==> config.mk <==
export PLATFORM = asap7
export DESIGN_NAME = mem_access_unit
export DESIGN_NICKNAME = d
export VERILOG_FILES = /design/src/rtl/mem_access_pkg.sv /design/src/rtl/mem_lane_align.sv /design/src/rtl/mem_access_unit.sv
export SDC_FILE = /design/constraint.sdc
export NUM_CORES = 1
export LEC_CHECK = 0
export BUFFER_PORTS_ARGS = -buffer_cell BUFx2_ASAP7_75t_R
export CAP_MARGIN = 20
export CORE_ASPECT_RATIO = 1.5
export CORE_UTILIZATION = 45
export CORNER = TC
export CTS_BUF_LIST = BUFx4_ASAP7_75t_R BUFx8_ASAP7_75t_R
export DETAILED_ROUTE_END_ITERATION = 8
export PLACE_DENSITY = 0.8
export SLEW_MARGIN = 20
export SYNTH_ARGS = -nofsm -noshare
export SYNTH_HDL_FRONTEND = slang
export SYNTH_SLANG_ARGS = --single-unit
==> constraint.sdc <==
# times in ps, capacitances in fF
create_clock -name clk -period 434 [get_ports clk]
set_input_delay 65.1 -clock clk [delete_from_list [all_inputs] [get_ports clk]]
set_output_delay 65.1 -clock clk [all_outputs]
set_load 1 [all_outputs]
==> src/rtl/mem_access_pkg.sv <==
// Shared types, lane constants and lane-alignment helpers for the load/store unit.
package mem_access_pkg;

  typedef enum logic [1:0] {
    SZ_BYTE = 2'd0,
    SZ_HALF = 2'd1,
    SZ_WORD = 2'd2,
    SZ_RSVD = 2'd3
  } size_e;

  typedef enum logic [2:0] {
    ST_IDLE   = 3'd0,
    ST_ACCESS = 3'd1,
    ST_MERGE  = 3'd2,
    ST_WRITE  = 3'd3,
    ST_RESP   = 3'd4
  } state_e;

  // Byte lane offsets within a little-endian word
  localparam logic [1:0] LANE0 = 2'd0;
  localparam logic [1:0] LANE1 = 2'd1;
  localparam logic [1:0] LANE2 = 2'd2;
  localparam logic [1:0] LANE3 = 2'd3;

  // Pick the addressed byte/half out of a RAM word and sign/zero extend it
  function automatic logic [31:0] load_extend(input logic [31:0] word,
                                              input logic [1:0]  offset,
                                              input size_e       size,
                                              input logic        uns);
    logic [31:0] shifted;
    logic [31:0] res;
    shifted = word >> {offset, 3'b000};
    case (size)
      SZ_BYTE: res = uns ? {24'd0, shifted[7:0]}   : {{24{shifted[7]}}, shifted[7:0]};
      SZ_HALF: res = uns ? {16'd0, shifted[15:0]}  : {{16{shifted[15]}}, shifted[15:0]};
      SZ_WORD: res = word;
      default: res = 32'd0;
    endcase
    return res;
  endfunction

  // Replace the addressed byte/half lane of a RAM word with store data
  function automatic logic [31:0] store_merge(input logic [31:0] word,
                                              input logic [31:0] data,
                                              input logic [1:0]  offset,
                                              input size_e       size);
    logic [31:0] res;
    case (size)
      SZ_BYTE: begin
        case (offset)
          LANE0:   res = {word[31:8], data[7:0]};
          LANE1:   res = {word[31:16], data[7:0], word[7:0]};
          LANE2:   res = {word[31:24], data[7:0], word[15:0]};
          LANE3:   res = {data[7:0], word[23:0]};
          default: res = word;
        endcase
      end
      SZ_HALF: res = offset[1] ? {data[15:0], word[15:0]} : {word[31:16], data[15:0]};
      SZ_WORD: res = data;
      default: res = word;
    endcase
    return res;
  endfunction

endpackage

==> src/rtl/mem_lane_align.sv <==
// Combinational lane alignment: load extraction/extension and store merge.
module mem_lane_align
  import mem_access_pkg::*;
(
  input  logic [31:0] word,
  input  logic [31:0] data,
  input  logic [1:0]  offset,
  input  size_e       size,
  input  logic        uns,
  output logic [31:0] load_data,
  output logic [31:0] merge_data
);

  assign load_data  = load_extend(word, offset, size, uns);
  assign merge_data = store_merge(word, data, offset, size);

endmodule

==> src/rtl/mem_access_unit.sv <==
// Load/store front-end: one request at a time, read-modify-write for sub-word stores.
module mem_access_unit
  import mem_access_pkg::*;
#(
  parameter int RAM_WORDS = 64
) (
  input  logic        clk,
  input  logic        rst_n,
  input  logic        req_valid,
  output logic        req_ready,
  input  logic        req_we,
  input  logic [1:0]  req_size,
  input  logic        req_unsigned,
  input  logic [31:0] req_addr,
  input  logic [31:0] req_wdata,
  output logic        resp_valid,
  output logic [31:0] resp_rdata,
  output logic        resp_err,
  output logic [31:0] ram_addr,
  output logic        ram_enab,
  output logic [31:0] ram_wdata,
  input  logic [31:0] ram_rdata
);

  localparam logic [29:0] RAM_WORDS_W = 30'(RAM_WORDS);

  state_e      state_r;
  state_e      state_s;
  logic [31:0] addr_r;
  logic [31:0] wdata_r;
  size_e       size_r;
  logic        we_r;
  logic        uns_r;
  logic [31:0] resp_rdata_r;
  logic        resp_err_r;
  logic        accept_s;
  logic        req_err_s;
  logic [31:0] load_s;
  logic [31:0] merge_s;

  assign accept_s = req_valid && (state_r == ST_IDLE);

  // Request is rejected before touching RAM if misaligned, reserved size or out of range
  assign req_err_s = (req_size == SZ_RSVD)
                  || ((req_size == SZ_HALF) && req_addr[0])
                  || ((req_size == SZ_WORD) && (req_addr[1:0] != 2'b00))
                  || (req_addr[31:2] >= RAM_WORDS_W);

  mem_lane_align u_align (
    .word       (ram_rdata),
    .data       (wdata_r),
    .offset     (addr_r[1:0]),
    .size       (size_r),
    .uns        (uns_r),
    .load_data  (load_s),
    .merge_data (merge_s)
  );

  // State register
  always_ff @(posedge clk or negedge rst_n) begin
    if (!rst_n) begin
      state_r <= ST_IDLE;
    end else begin
      state_r <= state_s;
    end
  end

  // Next-state and state-decoded handshake / RAM strobe
  always_comb begin
    state_s    = state_r;
    req_ready  = 1'b0;
    resp_valid = 1'b0;
    ram_enab   = 1'b0;
    case (state_r)
      ST_IDLE: begin
        req_ready = 1'b1;
        if (accept_s) begin
          if (req_err_s) begin
            state_s = ST_RESP;
          end else if (!req_we) begin
            state_s = ST_ACCESS;
          end else if (req_size == SZ_WORD) begin
            state_s = ST_WRITE;
          end else begin
            state_s = ST_MERGE;
          end
        end else begin
          state_s = ST_IDLE;
        end
      end
      ST_ACCESS: state_s = ST_RESP;
      ST_MERGE:  state_s = ST_WRITE;
      ST_WRITE: begin
        ram_enab = 1'b1;
        state_s  = ST_RESP;
      end
      ST_RESP: begin
        resp_valid = 1'b1;
        state_s    = ST_IDLE;
      end
      default: state_s = ST_IDLE;
    endcase
  end

  // Request latches, merged write word and held response registers
  always_ff @(posedge clk or negedge rst_n) begin
    if (!rst_n) begin
      addr_r       <= 32'd0;
      wdata_r      <= 32'd0;
      size_r       <= SZ_BYTE;
      we_r         <= 1'b0;
      uns_r        <= 1'b0;
      resp_rdata_r <= 32'd0;
      resp_err_r   <= 1'b0;
    end else begin
      case (state_r)
        ST_IDLE: begin
          if (accept_s) begin
            addr_r       <= req_addr;
            wdata_r      <= req_wdata;
            size_r       <= size_e'(req_size);
            we_r         <= req_we;
            uns_r        <= req_unsigned;
            resp_rdata_r <= 32'd0;
            resp_err_r   <= req_err_s;
          end
        end
        ST_ACCESS: resp_rdata_r <= load_s;
        ST_MERGE:  wdata_r      <= merge_s;
        default: begin
        end
      endcase
    end
  end

  assign ram_addr   = {addr_r[31:2], 2'b00};
  assign ram_wdata  = wdata_r;
  assign resp_rdata = resp_rdata_r;
  assign resp_err   = resp_err_r;

endmodule

==> reports/qor.csv, run 1 <==
metric,value,unit
p_switching,218.4,µW
core_area,201.6,µm²
via_per_inst,6.920,
multi_input_area,42.52,µm²
combPwrFrac,0.342,
p_sw_frac,0.3717,
min_period,341.6,ps
worstRegToRegCells,5,
grt_pass1_vias,7074,
slew_headroom,0.3704,
fp.dieW,13.74,µm
cts_resized,0,
grt_max_degree,56,
synthCells,699,
synth_ff_type,DFFASRHQNx1,
fin_crit_sh,0.7871,
post-place-ws,103.0,ps
wl_per_cell,2.298,µm
final_common_cell,BUFx2,
worstHoldPathType,primary input to async pin,
setup_ws,92.38,ps
row_count,64,
final_cell_mix,"BUFx2, INVx1, DFFASRHQNx1, TIEHIx1, AO21x1",
wl_m3,1.216,mm
crit_path_end_kind,flip-flop,
area_delta_synth_final,20.95,%
gp_congestion,0.5899,
final-hold-violation-count,0,
wl_m4,346,µm
clock_latency,69,ps
cts_made_buffers,9,
die_y,19.61,µm
p_leak,0.07721,µW
syn_area,92.99,µm²
avgSynthCellArea,0.1330,µm²
ant_nets,0,
port_buffers,200,
synth-async-reset-ratio,1.000,
drive_above_1_share,0.3494,
internal-power,369.1,µW
p_per_area,5224,nW/µm²
diodes,0,
crit_arrival,391,ps
skew,5.765,ps
io_pins,203,
finalNonFillerCells,1081,
htreeDepth,3,
synth_warnings,1,
maxCapViolations,0,
max-vdd-ir-drop,1.491,mV
fillers,1104,
timing_worst_setup_path_type,flip-flop to flip-flop,
grt_pass1_wl,3.756,mm
wirelength,2.484,mm
ys_types,36,
finalNetCount,1051,
rsz0062_at_grt,no,
drt-initial-drc-count,219,
wl_m2,747,µm
outcome,completed,
r2r-end,resp_rdata[26]$_DFFE_PN0P_,
dp.cells,1065,
clk_path_buf_depth,2,
synth_seq_cells,103,
overflow,0,
seqCellArea,39.05,µm²
grt_use_total,0.1118,
worst_slew_pin_slew,201.5,ps
finalSetupViolCount,0,
rrSetupSlack,92,ps
die_area,269.3,µm²
postCtsSetupRepairBufs,0,
drc,0,
worstPathRequired,484,ps
clk_root_buffer_cell,BUFx4,
path_clk_slew,32,ps
holdBufCountCts,0,
yosysSeqAreaShare,0.4199,
cts_sinks,103,
crit_path_max_fanout,16,
fin_hold_ws,11.55,ps
critPathLaunchType,flip-flop,
initial_core_util,0.4614,
p_seq_frac,0.415,
first_pass_iters,4,
p_clk_frac,0.243,
finalSetupTns,0,ps
fmax,2927,MHz
dp_hpwl,1.959,mm
vias,7481,
tritoncts,done,
r2r-start,addr_r[1]$_DFFE_PN0P_,
finalMaxSlewViolations,0,
[through the flow]
stage	total power (µW)	instance area [µm²]	util
final	587.5	112.5	0.5580
after global routing	608.5	112.5	0.5580
after CTS	588.9	112.5	0.5580
after detailed placement	449.7	111.0	0.5506
after global placement	448.2	111.0	0.5506
after floorplan	397.4	97.50	-
[logic make-up (layout without fill, tap and decap cells)]
| logic type | count (synthesis) | count (layout) | synth area share |
|---|---|---|---|
| compound gates | 258 | 258 | 0.3214 |
| simple gates | 140 | 140 | 0.1358 |
| other cells | 2 | 105 | 0.0009407 |
| buf+inv | 196 | 347 | 0.1220 |
| flops | 103 | 103 | 0.4199 |
[routing by layer]
layer | global-route usage | vias up | part of all wire
M5 | 0.05127 | 0 | 0.069
M6 | 0 | 0 | 0
M4 | 0.04668 | 141 | 0.14
M2 | 0.2166 | 3932 | 0.30
M3 | 0.2332 | 639 | 0.49
M7 | 0 | - | 0
M1 | - | 2769 | -
[state kept, by name, indices dropped and copies added, names as in the netlist]
signal and flops:
addr_r 32, ram_wdata 32, resp_rdata 32, state_r 3, size_r 2, resp_err 1, uns_r 1
[worst max-delay path by stage]
stage	start	endpoint	slack (ps)	depth (start not counted)
final	addr_r[1]$_DFFE_PN0P_	resp_rdata[26]$_DFFE_PN0P_	92	5
after global routing	state_r[2]$_DFF_PN0_	req_ready	82	3
after CTS	state_r[2]$_DFF_PN0_	req_ready	97	3
after detailed placement	addr_r[1]$_DFFE_PN0P_	resp_rdata[16]$_DFFE_PN0P_	103	5
after global placement	addr_r[1]$_DFFE_PN0P_	resp_rdata[17]$_DFFE_PN0P_	110	5
after floorplan	addr_r[0]$_DFFE_PN0P_	ram_wdata[10]$_DFFE_PN0P_	156	5
[critical path, stage by stage, from the launching register on]
cell and delay [ps]:
DFFASRHQNx1 94, INVx2 48, AO211x2 43, OA211x2 30, OA31x2 58, OA31x2 45
[Yosys cell counts, types with 2 or more instances]
library cell	number	area (µm²)
AND2x2	25	2.187
AND3x1	60	5.249
AO211x2	2	0.4666
AO21x1	100	8.748
AO221x1	21	3.062
AO22x1	51	6.692
AO22x2	2	0.2916
AOI21x1	3	0.3499
BUFx2	68	4.957
BUFx3	4	0.3499
BUFx6f	2	0.2916
DFFASRHQNx1	103	39.05
INVx1	114	4.986
INVx2	4	0.2333
INVx3	2	0.1458
NOR2x1	28	2.449
OA211x2	3	0.3499
OA21x2	48	4.899
OA31x2	17	3.718
OAI21x1	9	1.050
OR3x1	13	1.137
OR4x1	4	0.4082
OR5x1	3	0.3499
[layout make-up]
class                      count  area share
tap                          128     0.03319
multi-input combinational    398      0.3780
inverter                     120     0.04771
clock inverter                 4    0.002333
sequential                   103      0.3472
timing repair buffer         211      0.1399
tie                          105     0.04083
clock buffer                  12     0.01089
[power by group through the flow]
stage	logic, µW	clock network [µW]	registers, µW
floorplan	150	0	247
global placement	198	0	250
detailed placement	199	0	250
CTS	200	145	244
global route	210	153	245
finish	201	143	244
Note: power is estimated with default switching activity, not from simulation.
==> run 2: changes to the inputs <==
- clock period: 434 -> 320 ps (I/O delays scaled with it)
==> run 2 against run 1 <==
Clock skew fell by 1.4 ps. Via count rose by 1.9%. Power rose by 36%. Fmax up 10%. Critical path depth is 1 higher. Final area grew 1.3%. Final cell count grew 1.3%. Non-clock buffer count rose by 15. First-iteration DRC count is 36% higher. Hold slack got worse by 3.4 ps. Critical path type unchanged. Critical endpoint is now resp_rdata[16]$_DFFE_PN0P_. Largest cell class unchanged. Largest power group unchanged. Highest routed layer unchanged.
==> reports/qor.csv, run 2 (synthesis results as in run 1) <==
metric,value,unit,change
outcome,completed,,
setup_ws,9.447,ps,-82.93 ps
dpl_cell_area,111.9,µm²,+0.84%
ant_nets,0,,unchanged
drt-initial-drc-count,298,,+36%
multi_input_area,42.52,µm²,unchanged
rsz0062_at_grt,no,,
hold_start,req_size[0],,
finalSetupTns,0,ps,unchanged
worstSetupStartpoint,addr_r[1]$_DFFE_PN0P_,,
drive_above_1_share,0.3588,,+0.009419
final_common_cell,BUFx2,,
r2r-start,addr_r[1]$_DFFE_PN0P_,,
grt_pass1_wl,3.788,mm,+0.85%
cts_made_buffers,9,,unchanged
row_count,64,,unchanged
grt_pass1_vias,7098,,+0.34%
worstPathRequired,371,ps,-112 ps
final_cell_mix,"BUFx2, INVx1, DFFASRHQNx1, TIEHIx1, AO21x1",,
fmax,3220,MHz,+10%
core_area,201.6,µm²,unchanged
first_pass_iters,4,,unchanged
maxCapViolations,0,,unchanged
worstHoldPathType,primary input to flip-flop,,
wirelength,2.527,mm,+1.7%
overflow,0,,unchanged
post-place-ws,14.79,ps,-88.16 ps
die_y,19.61,µm,unchanged
p_leak,0.07948,µW,+2.9%
fin_hold_ws,8.158,ps,-3.392 ps
clk_root_buffer_cell,BUFx4,,
worst_slew_pin_slew,105.7,ps,-95.79 ps
path_clk_slew,29,ps,-3 ps
r2r-end,resp_rdata[16]$_DFFE_PN0P_,,
drc,0,,unchanged
skew,4.406,ps,-1.359 ps
rrSetupSlack,9,ps,-83 ps
via_per_inst,6.961,,+0.58%
tritoncts,done,,
timing_worst_setup_path_type,flip-flop to flip-flop,,
fin_crit_sh,0.9705,,+0.1833
fp.dieW,13.74,µm,unchanged
wl_per_cell,2.308,µm,+0.43%
final-hold-violation-count,0,,unchanged
gp_congestion,0.5937,,+0.64%
finalMaxSlewViolations,0,,unchanged
vias,7622,,+1.9%
diodes,0,,unchanged
final_area,113.9,µm²,+1.3%
crit_arrival,362,ps,-29 ps
fillers,1081,,-2.1%
clock_latency,68,ps,about the same
htreeDepth,3,,unchanged
crit_path_end,resp_rdata[16]$_DFFE_PN0P_,,
seqCellArea,39.05,µm²,unchanged
finalSetupViolCount,0,,unchanged
dp_hpwl,2.006,mm,+2.4%
min_period,310.6,ps,-31.07 ps
initial_core_util,0.4614,,unchanged
port_buffers,200,,unchanged
cts_sinks,103,,unchanged
grt_use_total,0.1136,,+0.001722
area_delta_synth_final,22.48,%,
finalNetCount,1066,,+1.4%
worstRegToRegCells,6,,+1
critPathLaunchType,flip-flop,,
crit_path_max_fanout,31,,+15
io_pins,203,,unchanged
clk_path_buf_depth,2,,unchanged
p_per_area,7013,nW/µm²,+34%
max-vdd-ir-drop,1.946,mV,+31%
die_area,269.3,µm²,unchanged
slew_headroom,0.6698,,+0.2993
grt_max_degree,48,,-14%
crit_path_end_kind,flip-flop,,
## run 2: changes by cell type in the layout (fill, tap and decap cells not counted), sizes merged
cell | before | now
BUF | 223 | 237
## run 2: cell type report
type	instances	share of cell area
inverters	120	0.04711
well taps	128	0.03277
multi-input cells	398	0.3733
tie cells	105	0.04032
repair buffers	226	0.1514
flip-flops and latches	103	0.3428
clock buffers	11	0.009857
clock inverters	4	0.002432
## run 2: routing by layer
metal / share of wire / up-vias / wire length (µm) / global-route usage
M5: 0.058 / 0 / 146 / 0.05096
M2: 0.30 / 4044 / 762 / 0.2174
M4: 0.13 / 110 / 329 / 0.04086
M3: 0.51 / 670 / 1289 / 0.2447
M1: - / 2798 / - / -
M7: 0 / - / 0 / 0
M6: 0 / 0 / 0 / 0
## run 2: stage by stage
stage	std cells	util	power [µW]
finish	1095	0.5651	798.8
global route	1095	0.5651	825.9
CTS	1092	0.5637	799.3
detailed placement	1073	0.5553	614.0
global placement	1073	0.5553	612.2
floorplan	802	-	539.0
## run 2: worst min-delay path by stage
stage | end | slack (ps) | depth (start not counted)
global route | state_r[0]$_DFF_PN0_ | 1 | 3
detailed placement | ram_wdata[14]$_DFFE_PN0P_ | 58 | 1
global placement | ram_wdata[14]$_DFFE_PN0P_ | 56 | 1
finish | state_r[0]$_DFF_PN0_ | 8 | 3
CTS | addr_r[4]$_DFFE_PN0P_ | 5 | 3
floorplan | addr_r[0]$_DFFE_PN0P_ | 27 | 0
## run 2: critical path: stages, from the launching register on
cell	delay, ps
DFFASRHQNx1	69
BUFx6f	37
AND2x2	26
AO211x2	23
OA211x2	30
OA31x2	59
OA31x2	45
## run 2: power by group
| group | total [µW] | switching (µW) | internal [µW] |
|---|---|---|---|
| clock | 189 | 123 | 66.4 |
| combinational | 280 | 155 | 125 |
| sequential | 330 | 21.0 | 309 |
## run 2: timing repair
action	in CTS	in global routing
gates resized for setup	0	2
hold buffers	4	0
setup buffers	0	3
endpoints found under the setup margin	0	1
hold endpoints to repair	22	0
